File: config.mk
export PLATFORM = ihp-sg13g2
export DESIGN_NAME = data_mem_arbiter_flat
export DESIGN_NICKNAME = d
export VERILOG_FILES = /design/src/rtl/data_mem_arbiter_if.sv /design/src/rtl/data_mem_arbiter.sv /design/src/flat_wrapper.sv
export SDC_FILE = /design/constraint.sdc
export NUM_CORES = 1
export LEC_CHECK = 0
export ABC_CLOCK_PERIOD_IN_PS = 3050
export BUFFER_PORTS_ARGS = -buffer_cell sg13g2_buf_1
export CAP_MARGIN = 30
export CORE_UTILIZATION = 35
export CTS_CLUSTER_DIAMETER = 30
export DETAILED_ROUTE_END_ITERATION = 7
export HOLD_SLACK_MARGIN = 0.06
export PLACE_DENSITY = 0.59
export REMOVE_ABC_BUFFERS = 1
export SLEW_MARGIN = 5
export SYNTH_ARGS = -nofsm -noshare
export SYNTH_HDL_FRONTEND = slang
export SYNTH_SLANG_ARGS = --single-unit
File: constraint.sdc
create_clock -name clk -period 3.05 [get_ports clk]
set_clock_uncertainty 0.05 [all_clocks]
set_input_delay 0.305 -clock clk [delete_from_list [all_inputs] [get_ports clk]]
set_output_delay 0.305 -clock clk [all_outputs]
set_load 0.1 [all_outputs]
File: src/rtl/data_mem_arbiter_if.sv
// Bus bundle between the CPU load/store path, the display scanner, Data_Memory
// and data_mem_arbiter. The arbiter uses the slave modport. The requesters and
// the memory use the master modport.
interface data_mem_arbiter_if #(
   parameter int unsigned AW = 32,
   parameter int unsigned DW = 32
);
   logic          cpu_req;
   logic          cpu_we;
   logic [AW-1:0] cpu_addr;
   logic [DW-1:0] cpu_wdata;
   logic [DW-1:0] cpu_rdata;
   logic          cpu_ack;
   logic          disp_req;
   logic [AW-1:0] disp_addr;
   logic [DW-1:0] disp_rdata;
   logic          disp_ack;
   logic          mem_we;
   logic [AW-1:0] mem_addr;
   logic [DW-1:0] mem_wd;
   logic [DW-1:0] mem_rd;

   modport slave (
      input  cpu_req, cpu_we, cpu_addr, cpu_wdata, disp_req, disp_addr, mem_rd,
      output cpu_rdata, cpu_ack, disp_rdata, disp_ack, mem_we, mem_addr, mem_wd
   );

   modport master (
      output cpu_req, cpu_we, cpu_addr, cpu_wdata, disp_req, disp_addr, mem_rd,
      input  cpu_rdata, cpu_ack, disp_rdata, disp_ack, mem_we, mem_addr, mem_wd
   );
endinterface

File: src/rtl/data_mem_arbiter.sv
// data_mem_arbiter: shares the single Data_Memory port between the CPU and the
// read-only display scanner. Each access runs IDLE (arbitrate and latch),
// ACCESS (one memory cycle) and DONE (one-cycle ack).
// Build option MEM_ARB_RR_EN selects round-robin arbitration. Without it, the
// CPU has fixed priority and a starvation counter lets the display through
// after STARVE_LIMIT lost arbitrations.
// AW/DW must match the parameters of the connected interface instance.
module data_mem_arbiter #(
   parameter int unsigned AW           = 32,
   parameter int unsigned DW           = 32,
   parameter int unsigned STARVE_LIMIT = 4
) (
   input  logic               clk,
   input  logic               rst,
   data_mem_arbiter_if.slave  bus
);

   typedef enum logic [1:0] {IDLE, ACCESS, DONE} state_t;

   localparam logic OWN_CPU  = 1'b0;
   localparam logic OWN_DISP = 1'b1;

   state_t        state_q, state_d;
   logic [AW-1:0] addr_q, addr_d;
   logic [DW-1:0] wdata_q, wdata_d;
   logic          we_q, we_d;
   logic          owner_q, owner_d;
   logic [DW-1:0] cpu_rdata_q, cpu_rdata_d;
   logic [DW-1:0] disp_rdata_q, disp_rdata_d;
   logic          any_req;
   logic          disp_wins;

`ifdef MEM_ARB_RR_EN
   logic          last_owner_q, last_owner_d;
`else
   localparam int unsigned       WAIT_W   = $clog2(STARVE_LIMIT + 1);
   localparam logic [WAIT_W-1:0] WAIT_MAX = WAIT_W'(STARVE_LIMIT);
   logic [WAIT_W-1:0] disp_wait_q, disp_wait_d;
`endif

   assign any_req = bus.cpu_req | bus.disp_req;

   // Select the winner among the current requests
   always_comb begin
      disp_wins = 1'b0;
`ifdef MEM_ARB_RR_EN
      if (bus.cpu_req && bus.disp_req) begin
         disp_wins = (last_owner_q == OWN_CPU);
      end else begin
         disp_wins = bus.disp_req;
      end
`else
      disp_wins = bus.disp_req && (!bus.cpu_req || (disp_wait_q == WAIT_MAX));
`endif
   end

   // Next-state logic: latch the winner in IDLE, capture read data in ACCESS
   always_comb begin
      state_d      = state_q;
      addr_d       = addr_q;
      wdata_d      = wdata_q;
      we_d         = we_q;
      owner_d      = owner_q;
      cpu_rdata_d  = cpu_rdata_q;
      disp_rdata_d = disp_rdata_q;
`ifdef MEM_ARB_RR_EN
      last_owner_d = last_owner_q;
`else
      disp_wait_d  = disp_wait_q;
`endif
      case (state_q)
         IDLE: begin
            if (any_req) begin
               state_d = ACCESS;
               owner_d = disp_wins ? OWN_DISP : OWN_CPU;
               addr_d  = disp_wins ? bus.disp_addr : bus.cpu_addr;
               wdata_d = disp_wins ? '0 : bus.cpu_wdata;
               we_d    = !disp_wins && bus.cpu_we;
`ifdef MEM_ARB_RR_EN
               last_owner_d = disp_wins ? OWN_DISP : OWN_CPU;
`else
               if (disp_wins) begin
                  disp_wait_d = '0;
               end else if (bus.disp_req && (disp_wait_q != WAIT_MAX)) begin
                  disp_wait_d = disp_wait_q + WAIT_W'(1);
               end
`endif
            end
         end
         ACCESS: begin
            state_d = DONE;
            if (owner_q == OWN_CPU) begin
               cpu_rdata_d = bus.mem_rd;
            end else begin
               disp_rdata_d = bus.mem_rd;
            end
         end
         DONE: begin
            state_d = IDLE;
         end
         default: begin
            state_d = IDLE;
         end
      endcase
   end

   // State and data registers with synchronous reset
   always_ff @(posedge clk) begin
      if (rst) begin
         state_q      <= IDLE;
         addr_q       <= '0;
         wdata_q      <= '0;
         we_q         <= 1'b0;
         owner_q      <= OWN_DISP;
         cpu_rdata_q  <= '0;
         disp_rdata_q <= '0;
`ifdef MEM_ARB_RR_EN
         last_owner_q <= OWN_DISP;
`else
         disp_wait_q  <= '0;
`endif
      end else begin
         state_q      <= state_d;
         addr_q       <= addr_d;
         wdata_q      <= wdata_d;
         we_q         <= we_d;
         owner_q      <= owner_d;
         cpu_rdata_q  <= cpu_rdata_d;
         disp_rdata_q <= disp_rdata_d;
`ifdef MEM_ARB_RR_EN
         last_owner_q <= last_owner_d;
`else
         disp_wait_q  <= disp_wait_d;
`endif
      end
   end

   // Memory port and acks decoded from the registered state; idle outputs are zero
   always_comb begin
      bus.mem_we     = (state_q == ACCESS) && we_q && (owner_q == OWN_CPU);
      bus.mem_addr   = (state_q == ACCESS) ? addr_q  : '0;
      bus.mem_wd     = (state_q == ACCESS) ? wdata_q : '0;
      bus.cpu_ack    = (state_q == DONE) && (owner_q == OWN_CPU);
      bus.disp_ack   = (state_q == DONE) && (owner_q == OWN_DISP);
      bus.cpu_rdata  = cpu_rdata_q;
      bus.disp_rdata = disp_rdata_q;
   end

endmodule

File: src/flat_wrapper.sv
// flat-port wrapper written by rule: the top's interface ports become plain ports
module data_mem_arbiter_flat 
#(
   parameter int unsigned AW           = 32,
   parameter int unsigned DW           = 32,
   parameter int unsigned STARVE_LIMIT = 4
)
  (clk, rst, bus_cpu_req, bus_cpu_we, bus_cpu_addr, bus_cpu_wdata, bus_disp_req, bus_disp_addr, bus_mem_rd, bus_cpu_rdata, bus_cpu_ack, bus_disp_rdata, bus_disp_ack, bus_mem_we, bus_mem_addr, bus_mem_wd);
  data_mem_arbiter_if #(.AW(AW), .DW(DW)) bus_i ();
  input  logic clk;
  input  logic rst;
  input wire logic [$bits(bus_i.cpu_req)-1:0] bus_cpu_req;
  input wire logic [$bits(bus_i.cpu_we)-1:0] bus_cpu_we;
  input wire logic [$bits(bus_i.cpu_addr)-1:0] bus_cpu_addr;
  input wire logic [$bits(bus_i.cpu_wdata)-1:0] bus_cpu_wdata;
  input wire logic [$bits(bus_i.disp_req)-1:0] bus_disp_req;
  input wire logic [$bits(bus_i.disp_addr)-1:0] bus_disp_addr;
  input wire logic [$bits(bus_i.mem_rd)-1:0] bus_mem_rd;
  output wire logic [$bits(bus_i.cpu_rdata)-1:0] bus_cpu_rdata;
  output wire logic [$bits(bus_i.cpu_ack)-1:0] bus_cpu_ack;
  output wire logic [$bits(bus_i.disp_rdata)-1:0] bus_disp_rdata;
  output wire logic [$bits(bus_i.disp_ack)-1:0] bus_disp_ack;
  output wire logic [$bits(bus_i.mem_we)-1:0] bus_mem_we;
  output wire logic [$bits(bus_i.mem_addr)-1:0] bus_mem_addr;
  output wire logic [$bits(bus_i.mem_wd)-1:0] bus_mem_wd;
  assign bus_i.cpu_req = bus_cpu_req;
  assign bus_i.cpu_we = bus_cpu_we;
  assign bus_i.cpu_addr = bus_cpu_addr;
  assign bus_i.cpu_wdata = bus_cpu_wdata;
  assign bus_i.disp_req = bus_disp_req;
  assign bus_i.disp_addr = bus_disp_addr;
  assign bus_i.mem_rd = bus_mem_rd;
  assign bus_cpu_rdata = bus_i.cpu_rdata;
  assign bus_cpu_ack = bus_i.cpu_ack;
  assign bus_disp_rdata = bus_i.disp_rdata;
  assign bus_disp_ack = bus_i.disp_ack;
  assign bus_mem_we = bus_i.mem_we;
  assign bus_mem_addr = bus_i.mem_addr;
  assign bus_mem_wd = bus_i.mem_wd;
  data_mem_arbiter #(.AW(AW), .DW(DW), .STARVE_LIMIT(STARVE_LIMIT)) u_core (.clk(clk), .rst(rst), .bus(bus_i));
endmodule
; Yosys cells after proc, flatten, opt, wreduce, memory -nomap -nowiden
; Index checks and enable logic that the tools add are counted.
[word_totals]
register_bits = 135
latch_bits = 0
ram_bits = 0
rom_bits = 0
in_bits = 133
out_inout_bits = 131
elab_cells = 41
n_memories = 0
[classes]
n_addsub = 1
n_mul = 0
n_div = 0
order_cmp = 0
eq_ne = 5
n_shift = 0
muxes = 9
bitwise = 2
reduce_logical = 16
[ops]
columns = cell, count
row1 = $mux 32, 4
row2 = $logic_and 1x1->1, 7
row3 = $mux 3, 2
row4 = $reduce_and 2->1, 3
row5 = $pmux 2 s2, 1
row6 = $add 3x1->3 const B, 1
row7 = $eq 3x3->1 const B, 1
row8 = $ne 3x3->1 const B, 1
row9 = $reduce_and 3->1, 1
row10 = $eq 2x1->1 const B, 1
row11 = $eq 2x2->1 const B, 1
row12 = $logic_not 1->1, 2
row13 = $logic_not 2->1, 1
row14 = $mux 2, 1
row15 = $ne 2x1->1 const B, 1
row16 = $reduce_bool 2->1, 1
row17 = $logic_or 1x1->1, 1
row18 = $mux 1, 1
row19 = $not 1->1, 1
row20 = $or 1x1->1, 1

; Logic depth before layout (Yosys ltp)
; Gate-level depths: netlist of run 1.
[depth]
word_depth = 5
depth_mapped = 7
mapped_depth_nobuf = 4

; Least setup slack after synthesis of run 1
; OpenSTA, ideal clock, no wires.
[synth_path]
kind = register to output
startpoint = register u_core.owner_q
endpoint = output port bus_disp_ack
arrival_ns = 1.219
t_required_ns = 2.695
slack_ns = 1.476
path_stages_with_launch = 3
n_path_buf = 0
cell_sequence = dfrbpq_1 -> inv_1 -> nor3_1
[synth_between]
elab_chain_cells = 1
[synth_lines]
columns = item, line_no
row1 = from (decl), data_mem_arbiter.sv:27  ; logic owner_q, owner_d;
row2 = from (signal assigned), data_mem_arbiter.sv:127  ; owner_q <= owner_d;
row3 = $logic_and 1x1->1, data_mem_arbiter.sv:144  ; bus.disp_ack = (state_q == DONE) && (owner_q == OWN_DISP);
row4 = to (decl), flat_wrapper.sv:22  ; output wire logic [$bits(bus_i.disp_ack)-1:0] bus_disp_ack;
; No other way between the ends.

; Worst setup path after layout of run 1
[layout_path]
startpoint = register u_core.state_q[0]
endpoint = output port bus_mem_addr[15]
[layout_between]
elab_chain_cells = 2
[layout_lines]
columns = item, line_no
row1 = from (decl), data_mem_arbiter.sv:23  ; state_t state_q, state_d;
row2 = from (signal assigned), data_mem_arbiter.sv:123  ; state_q <= state_d;
row3 = $eq 2x1->1, data_mem_arbiter.sv:141  ; bus.mem_addr = (state_q == ACCESS) ? addr_q : '0;
row4 = $mux 32, data_mem_arbiter.sv:141
row5 = to (decl), flat_wrapper.sv:24  ; output wire logic [$bits(bus_i.mem_addr)-1:0] bus_mem_addr;
; No other way between the ends.

==> flow_summary.ini, run 1 <==
[timing]
final-hold-violation-count = 0
setup_violations = 0
fmax_mhz = 455.4
setup_tns_ps = 0
tightest_slew_ps = 466.9
slew-limit-headroom_pct = 81.38
fin_crit_ps = 2196
worst_hold_slack_ps = 72.63
fanout_violations = 1
maxSlewViolCount = 0
fin_crit_sh_pct = 72.00
rsz0062_at_grt = false

[layout]
nets = 1382
final_area_um2 = 17230
final_common_cell = buf_1
layout_common_cells = buf_1 (349), nand2_1 (195), dfrbpq_1 (135), tiehi (135), a21oi_1 (102)
drive_gt1_share_pct = 7.257
synthToLayoutAreaGrowth_pct = 39.55
fin_util_pct = 49.69
num_antenna_cells = 0

[critical_path]
end_kind = output pin
worstPathCellList = nor2b_2 -> buf_1 -> buf_1 -> buf_1 -> and2_1 -> buf_1
start_kind = flop
worstPathRequired_ps = 2690
cp.arrival_ps = 1840
r2r_cells = 8
crit_type = reg -> out
slowest_delay_ps = 350
cpMostUsedCell = buf_1
path_max_fanout = 8
cp.depth = 6
critPathTopFamily = buffers and inverters
crit_slowest_cell = buf_1
worst-path-buf-inv = 4

[floorplanning]
well_tap_count = 0
fp.dieW_um = 222.8
start_util_pct = 35.60
die_y_um = 222.8
boundaryPins = 264
core_um2 = 34670
rows = 49
die_area_um2 = 49640

[clock_tree]
cts-root-buf = buf_8
hold_buffers = 51
cts_buffers = 49
ctsHtreeMaxLevel = 5
cts_tree = built
clock_path_buffers = 3
cts_resized = 0
clock-sinks = 135
path_clk_slew_ps = 20
cts_setup_buffers = 0
clkLatencyLatePin_ps = 360

[grt]
overflow = 0
grt_max_degree = 17
grt_pass1_vias = 6834
antenna_found_initial = 0
track_usage_pct = 8.324
grt_pass1_wl_mm = 47.10

[route]
wl_metal3_mm = 15.70
drtIter0Drc = 235
wl_metal2_mm = 14.99
wl_mm = 30.88
vias_per_cell = 4.955
postRouteAntennaNets = 0
dr_total_vias = 6214
dr.pass1.iters = 4
wl_metal4_um = 183
drc = 0
wl_per_cell_um = 24.62

[yosys]
seq_area_frac_synth_pct = 53.57
synth_seq_cells = 135
synth.cell_area_um2 = 12350
yosysUniqueCellTypes = 26
syn_inst = 725
postSynthAreaPerCell_um2 = 17.03
ys_warn_count = 1

[place]
routabilityCongestion = 0.5848
port_buffers = 263
dp_hpwl_mm = 24.62
place_area_um2 = 14790

[hold_path]
worst_hold_path.num_cells = 3
min_path_type = in -> reg

[run_status]
status = finished, violations left
violations = fanout limit

[pwr]
vdd_ir_drop_max_v = 0.004935
p_leak_nw = 1179
power_density_nw_per_um2 = 317.4

[flow_run]
max_cap_violations = 0
cell type report:
type / instances / area, um2
fill: 2086 / 17450
tie: 135 / 979.8
timing repair buffer: 404 / 3431
inverter: 35 / 190.5
clock inverter: 7 / 38.10
sequential: 135 / 6613
clock buffer: 49 / 1504
multi-input combinational: 489 / 4471
Yosys cell counts:
cell type | number | share of area (%)
or4_2 | 1 | 0.13
and2_1 | 67 | 4.9
nand3_1 | 33 | 2.4
nor2b_1 | 4 | 0.29
nand2_2 | 3 | 0.26
nor2b_2 | 4 | 0.41
buf_16 | 5 | 1.8
a221oi_1 | 33 | 3.9
nor2_1 | 5 | 0.29
dfrbpq_1 | 135 | 54
nand2b_2 | 1 | 0.12
o21ai_1 | 3 | 0.22
nor2_2 | 1 | 0.088
a21oi_1 | 102 | 7.5
tiehi | 1 | 0.059
buf_2 | 21 | 1.5
a21o_2 | 1 | 0.12
inv_1 | 35 | 1.5
buf_8 | 20 | 3.8
nor3_1 | 2 | 0.15
nand2_1 | 195 | 11
nand4_1 | 2 | 0.18
buf_4 | 5 | 0.59
a21oi_2 | 31 | 3.6
buf_1 | 14 | 0.82
xor2_1 | 1 | 0.12
through the flow:
step                      std cells  worst slack (ps)  power [mW]
after detailed placement       1143              1197       3.218
after CTS                      1250             798.6       5.496
after floorplan                 794             911.9       3.023
after global placement         1143              1231       3.215
final                          1254             853.9       5.469
after global routing           1254             646.2       5.655
kinds of logic (layout without fill, tap and decap cells):
kind of cell,Yosys count,in the layout,synth area share [%]
flops,135,135,53.57
xor+xnor,1,1,0.1176
compound gates,170,170,15.36
other cells,1,135,0.05879
simple gates,318,318,20.74
buf+inv,100,495,10.16
worst reg2reg max path: stages (launching register included):
cell and delay, ps:
dfrbpq_1 210, nor2b_2 200, buf_1 190, and2_1 170, buf_1 180, buf_1 150, buf_1 180, nand2_1 90
a21oi_1 90
metal layers:
metal	track usage, %	vias up	share of wire [%]
Metal4	0	0	0.59
Metal2	18.52	2753	49
Metal3	15.04	31	51
Metal1	-	3430	-
Metal5	0	-	0
path summary, 6_finish.rpt:
check | startpoint | end | slack, ps
worst max-delay path | u_core.state_q[0] | bus_mem_addr[15] | 850
worst min-delay path | bus_cpu_we | u_core.we_q | 70
worst max register to register | u_core.state_q[0] | u_core.bus.cpu_rdata[3] | 1420
worst min register to register | u_core.bus.cpu_rdata[29] | u_core.bus.cpu_rdata[29] | 240
registers in the layout, summed over array words and instances, names as in the netlist:
signal	cells
u_core.state_q	2
u_core.bus.disp_rdata	32
u_core.owner_q	1
u_core.disp_wait_q	3
u_core.addr_q	32
u_core.bus.cpu_rdata	32
u_core.wdata_q	32
u_core.we_q	1
where the power goes:
part,switching [mW],internal [mW]
combinational,0.471,0.182
sequential,0.0412,2.55
clock,0.668,1.56
Note: power is estimated with default switching activity, not from simulation.
==> run 2, diff against run 1 <==
--- a/config.mk
+++ b/config.mk
@@ -5,14 +5,14 @@
 export SDC_FILE = /design/constraint.sdc
 export NUM_CORES = 1
 export LEC_CHECK = 0
-export ABC_CLOCK_PERIOD_IN_PS = 3050
+export ABC_CLOCK_PERIOD_IN_PS = 1800
 export BUFFER_PORTS_ARGS = -buffer_cell sg13g2_buf_1
 export CAP_MARGIN = 30
 export CORE_UTILIZATION = 35
 export CTS_CLUSTER_DIAMETER = 30
 export DETAILED_ROUTE_END_ITERATION = 7
 export HOLD_SLACK_MARGIN = 0.06
-export PLACE_DENSITY = 0.59
+export PLACE_DENSITY = 0.62
 export REMOVE_ABC_BUFFERS = 1
 export SLEW_MARGIN = 5
 export SYNTH_ARGS = -nofsm -noshare
==> constraint.sdc (replaced) <==
create_clock -name clk -period 1.8 [get_ports clk]
set_clock_uncertainty 0.05 [all_clocks]
set_input_delay 0.18 -clock clk [delete_from_list [all_inputs] [get_ports clk]]
set_output_delay 0.18 -clock clk [all_outputs]
set_load 0.1 [all_outputs]
==> run 2 against run 1 <==
The run still ends with fanout limit unresolved. Sequential cell count is the same. Setup slack got worse by 780 ps. Design area is 12% higher. Critical endpoint is now u_core.addr_q[16]. Largest power group unchanged.
==> flow_summary.ini, run 2 (synthesis gave the netlist of run 1 again) <==
[run_status]
status = finished, violations left
violations = fanout limit

[place]
routabilityCongestion = 0.5977
place_area_um2 = 15520
dp_slack_ps = 302.0
port_buffers = 263
dp_hpwl_mm = 24.81

[route]
wl_per_cell_um = 24.40
dr_total_vias = 6704
vias_per_cell = 4.977
wl_mm = 32.87
dr.pass1.iters = 4
drc = 0
drtIter0Drc = 264
postRouteAntennaNets = 0
wl_metal3_mm = 15.72
wl_metal4_um = 325
wl_metal2_mm = 16.83

[floorplanning]
well_tap_count = 0
boundaryPins = 264
fp.dieW_um = 222.8
rows = 49
core_um2 = 34670
die_y_um = 222.8
die_area_um2 = 49640
start_util_pct = 35.60

[layout]
synthToLayoutAreaGrowth_pct = 55.75
layout_common_cells = buf_1 (283), nand2_1 (195), dfrbpq_1 (135), tiehi (135), dlygate4sd3_1 (130)
nFillCells = 1862
final_area_um2 = 19230
multi_input_area_um2 = 4471
seq_area_um2 = 6613
nets = 1475
final_common_cell = buf_1
num_antenna_cells = 0
drive_gt1_share_pct = 12.99

[timing]
slew-limit-headroom_pct = 81.75
final-hold-violation-count = 0
setup_violations = 0
fanout_violations = 1
rsz0062_at_grt = true
setup_tns_ps = 0
tightest_slew_ps = 457.6
fin_crit_ps = 1722
fmax_mhz = 580.6
worst_hold_slack_ps = 76.09
fin_crit_sh_pct = 95.68
maxSlewViolCount = 0
worst_slack_ps = 77.74

[clock_tree]
cts_buffers = 49
clkLatencyLatePin_ps = 360
clock-sinks = 135
ctsHtreeMaxLevel = 5
cts-root-buf = buf_8
cts_tree = built
path_clk_slew_ps = 20
clock_path_buffers = 3

[grt]
grt_pass1_wl_mm = 50.16
antenna_found_initial = 0
grt_pass1_vias = 7222
grt_max_degree = 17
overflow = 0
track_usage_pct = 8.797

[critical_path]
critPathTopFamily = buffers and inverters
end_kind = flop
cp.arrival_ps = 1920
start_kind = input port
path_max_fanout = 8
crit_slowest_cell = dlygate4sd3_1
worst-path-buf-inv = 5
worstPathCellList = dlygate4sd3_1 -> buf_1 -> nor2_1 -> nand2b_2 -> buf_2 -> buf_1 -> a21oi_2 -> a221oi_1 -> dlygate4sd3_1
worstPathRequired_ps = 2000
crit_type = in -> reg
slowest_delay_ps = 400
ff2ff_setup_slack_ps = 190

[pwr]
vdd_ir_drop_max_v = 0.01750
p_leak_nw = 1125
total_power_mw = 9.457
power_density_nw_per_um2 = 491.8

[hold_path]
min_path_type = in -> reg

[flow_run]
max_cap_violations = 0
-- run 2: changes by cell type in the layout (fill, tap and decap cells not counted) --
cell	change
buf_1	-66
buf_8	+23
dlygate4sd3_1	+75
buf_4	+29
buf_2	+32
-- run 2: layout make-up --
class | instances | area share [%]
inverters | 35 | 0.9908
multi-input cells | 489 | 23.25
clock inverters | 7 | 0.1982
tie cells | 135 | 5.096
clock buffers | 49 | 7.823
repair buffers | 497 | 28.24
flip-flops and latches | 135 | 34.40
-- run 2: path summary, 6_finish.rpt --
check	start	end	cells past startpoint
setup / recovery	bus_disp_req	u_core.addr_q[16]	9
hold / removal	bus_cpu_req	u_core.disp_wait_q[2]	3
setup reg to reg	u_core.state_q[1]	u_core.addr_q[16]	6
hold reg to reg	u_core.bus.disp_rdata[16]	u_core.bus.disp_rdata[16]	2
-- run 2: per-layer routing --
layer   global-route usage [%]  vias up  part of all wire (%)
Metal1                       -     3627                     -
Metal2                   20.52     2992                    51
Metal3                   15.15       81                    48
Metal4                       0        4                  0.99
Metal5                       0        -                 0.012
-- run 2: worst min-delay path: cells and delay by family --
kind                   cells  cell delay [ps]
AO/OA/AOI/OAI              1               90
buffers and inverters      2              180
-- run 2: timing repair --
action,in CTS,in global routing
setup buffers,2,0
hold endpoints to repair,132,0
gates cloned,0,0
pin swaps,0,0
hold buffers,130,0
resized for setup,2,9
endpoints found under the setup margin,39,42
-- run 2: power by group --
part / switching [mW] / total [mW] / internal, mW
clock: 1.09 / 3.73 / 2.64
combinational: 0.831 / 1.34 / 0.505
sequential: 0.0721 / 4.39 / 4.31
-- run 2: through the flow --
stage / std cells / utilization (%)
floorplan: 794 / -
detailed placement: 1159 / 44.76
CTS: 1347 / 55.38
global route: 1347 / 55.45
finish: 1347 / 55.45
global placement: 1159 / 44.76
==> run 3, diff against run 2 <==
--- a/config.mk
+++ b/config.mk
@@ -5,6 +5,7 @@
 export SDC_FILE = /design/constraint.sdc
 export NUM_CORES = 1
 export LEC_CHECK = 0
+export ABC_AREA = 1
 export ABC_CLOCK_PERIOD_IN_PS = 1800
 export BUFFER_PORTS_ARGS = -buffer_cell sg13g2_buf_1
 export CAP_MARGIN = 30
@@ -14,6 +15,7 @@
 export HOLD_SLACK_MARGIN = 0.06
 export PLACE_DENSITY = 0.62
 export REMOVE_ABC_BUFFERS = 1
+export SKIP_CTS_REPAIR_TIMING = 1
 export SLEW_MARGIN = 5
 export SYNTH_ARGS = -nofsm -noshare
 export SYNTH_HDL_FRONTEND = slang
==> constraint.sdc (replaced) <==
create_clock -name clk -period 1.8 [get_ports clk]
set_clock_uncertainty 0.05 [all_clocks]
set_input_delay 0.09 -clock clk [delete_from_list [all_inputs] [get_ports clk]]
set_output_delay 0.09 -clock clk [all_outputs]
set_load 0.1 [all_outputs]
==> run 3 against run 2 <==
The run still ends with fanout limit unresolved. Non-clock buffer count increased by 8. Critical path depth decreased by 3. Core utilization up 0.50 points. Sequential share of layout area down 0.13 points. Cell count is 6.9% higher. Hold slack got worse by 34 ps. Area after synthesis down 0.94%. Sequential power is 2% higher.
==> flow_summary.ini, run 3 <==
[layout]
final_common_cell = buf_1
nets = 1568
fin_util_pct = 55.95
synthToLayoutAreaGrowth_pct = 57.83
num_antenna_cells = 0
finalNonFillerCells = 1440
layout_common_cells = buf_1 (303), dfrbpq_1 (135), tiehi (135)
drive_gt1_share_pct = 8.681

[timing]
fin_crit_sh_pct = 91.35
fmax_mhz = 608.2
worst_hold_slack_ps = 41.60
setup_violations = 0
final-hold-violation-count = 0
slew-limit-headroom_pct = 81.46
fanout_violations = 1
fin_crit_ps = 1644
maxSlewViolCount = 0
setup_tns_ps = 0
rsz0062_at_grt = false
tightest_slew_ps = 464.8

[critical_path]
crit_slowest_cell = buf_2
path_max_fanout = 8
crit_type = reg -> out
ff2ff_setup_slack_ps = 200
slowest_delay_ps = 250
start_kind = flop
end_kind = output pin
worstPathRequired_ps = 1660
worstPathCellList = nand2_2 -> buf_2 -> buf_1 -> buf_1 -> nor2b_1 -> buf_2
cp.arrival_ps = 1500

[run_status]
status = finished, violations left
violations = fanout limit

[clock_tree]
clock_path_buffers = 3
path_clk_slew_ps = 30
cts_tree = built
clkLatencyLatePin_ps = 370
cts_buffers = 49
cts-root-buf = buf_8
ctsHtreeMaxLevel = 5
clock-sinks = 135

[route]
dr.pass1.iters = 4
postRouteAntennaNets = 0
drc = 0
dr_total_vias = 6918
wl_mm = 32.29
drtIter0Drc = 313
vias_per_cell = 4.804
wl_per_cell_um = 22.42

[floorplanning]
die_y_um = 221.9
start_util_pct = 35.45
die_area_um2 = 49250
rows = 49
core_um2 = 34500
well_tap_count = 0
fp.dieW_um = 221.9
boundaryPins = 264

[pwr]
total_power_mw = 9.892
vdd_ir_drop_max_v = 0.007522
power_density_nw_per_um2 = 512.5
p_leak_nw = 1094

[flow_run]
max_cap_violations = 0

[yosys]
synth.cell_area_um2 = 12230
yosysMostFrequentCell = dfrbpq_1
seq_area_frac_synth_pct = 54.08
ys_warn_count = 1
yosys.area.top_type_share_pct = 54.08
yosys-top-cells-area = dfrbpq_1 (54%), a21oi_1 (9.7%), o21ai_1 (7.4%), nor2b_1 (7.2%), nand2_1 (5.8%)
syn_inst = 810
synth_seq_cells = 135
yosysUniqueCellTypes = 21
postSynthAreaPerCell_um2 = 15.10
synthTopCellsByCount = dfrbpq_1 (135), a21oi_1 (131), o21ai_1 (100)
yosysTopAreaCell = dfrbpq_1
synth_ff_type = dfrbpq_1

[hold_path]
min_path_type = in -> reg

[grt]
grt_pass1_vias = 6790
overflow = 0
grt_pass1_wl_mm = 45.22
antenna_found_initial = 0
track_usage_pct = 8.031
grt_max_degree = 17

[place]
dp_hpwl_mm = 24.70
routabilityCongestion = 0.5888
dp_cells = 1248
port_buffers = 263
==> run 3: cell types whose count changed in the layout (fill, tap and decap cells not counted), sizes merged, moves of 2 or more <==
cell         before  now
nand2           198  101
dlygate4sd3     130  133
o21ai             3  100
and2             67    0
a21oi           133  131
inv              42  107
a221oi           33    0
buf             416  421
nor2b             8   97
nor2              6   40
==> run 3: stage by stage <==
stage	area, um2	setup WS, ps
5_1_grt	19300	35.55
3_3_place_gp	15560	486.9
4_1_cts	17100	51.65
3_5_place_dp	15560	441.4
2_1_floorplan	12540	-1054
6_report	19300	155.7
==> run 3: critical path: cells and delay by family (launching register included) <==
family                 cells  cell delay, ps
buffers and inverters      4             680
flip-flops                 1             230
AND/OR/NAND/NOR            2             220
==> run 3: cell type report <==
cell class / count / area, um2
clock buffer: 49 / 1504
clock inverter: 7 / 38.10
fill: 1916 / 15190
inverter: 100 / 557.0
multi-input combinational: 509 / 4389
sequential: 135 / 6613
tie: 135 / 979.8
timing repair buffer: 505 / 5220
==> run 3: per-layer routing <==
| metal | GRT usage (%) | up-vias | wire, um |
|---|---|---|---|
| Metal1 | - | 3822 | - |
| Metal2 | 17.38 | 3018 | 16200 |
| Metal3 | 14.88 | 78 | 15720 |
| Metal4 | 0 | 0 | 365 |
| Metal5 | 0 | - | 0 |
==> run 3: kinds of logic after synthesis <==
family	share of synthesized area, %
other	0.05935
flip-flops	54.08
AND/OR/NAND/NOR	18.52
XOR/XNOR	0.2374
buffers and inverters	9.970
AO/OA/AOI/OAI	17.14
==> run 3: final timing paths <==
path	start	to	cells after the start
worst max register to register	u_core.state_q[0]	u_core.addr_q[7]	9
worst min register to register	u_core.bus.cpu_rdata[1]	u_core.bus.cpu_rdata[1]	2
worst max-delay path	u_core.state_q[0]	bus_mem_wd[12]	6
worst min-delay path	bus_disp_req	u_core.wdata_q[16]	4
==> run 3: power breakdown <==
part | total (mW) | internal (mW) | switching [mW]
sequential | 4.48 | 4.40 | 0.0784
clock | 3.77 | 2.64 | 1.12
combinational | 1.64 | 0.573 | 1.07
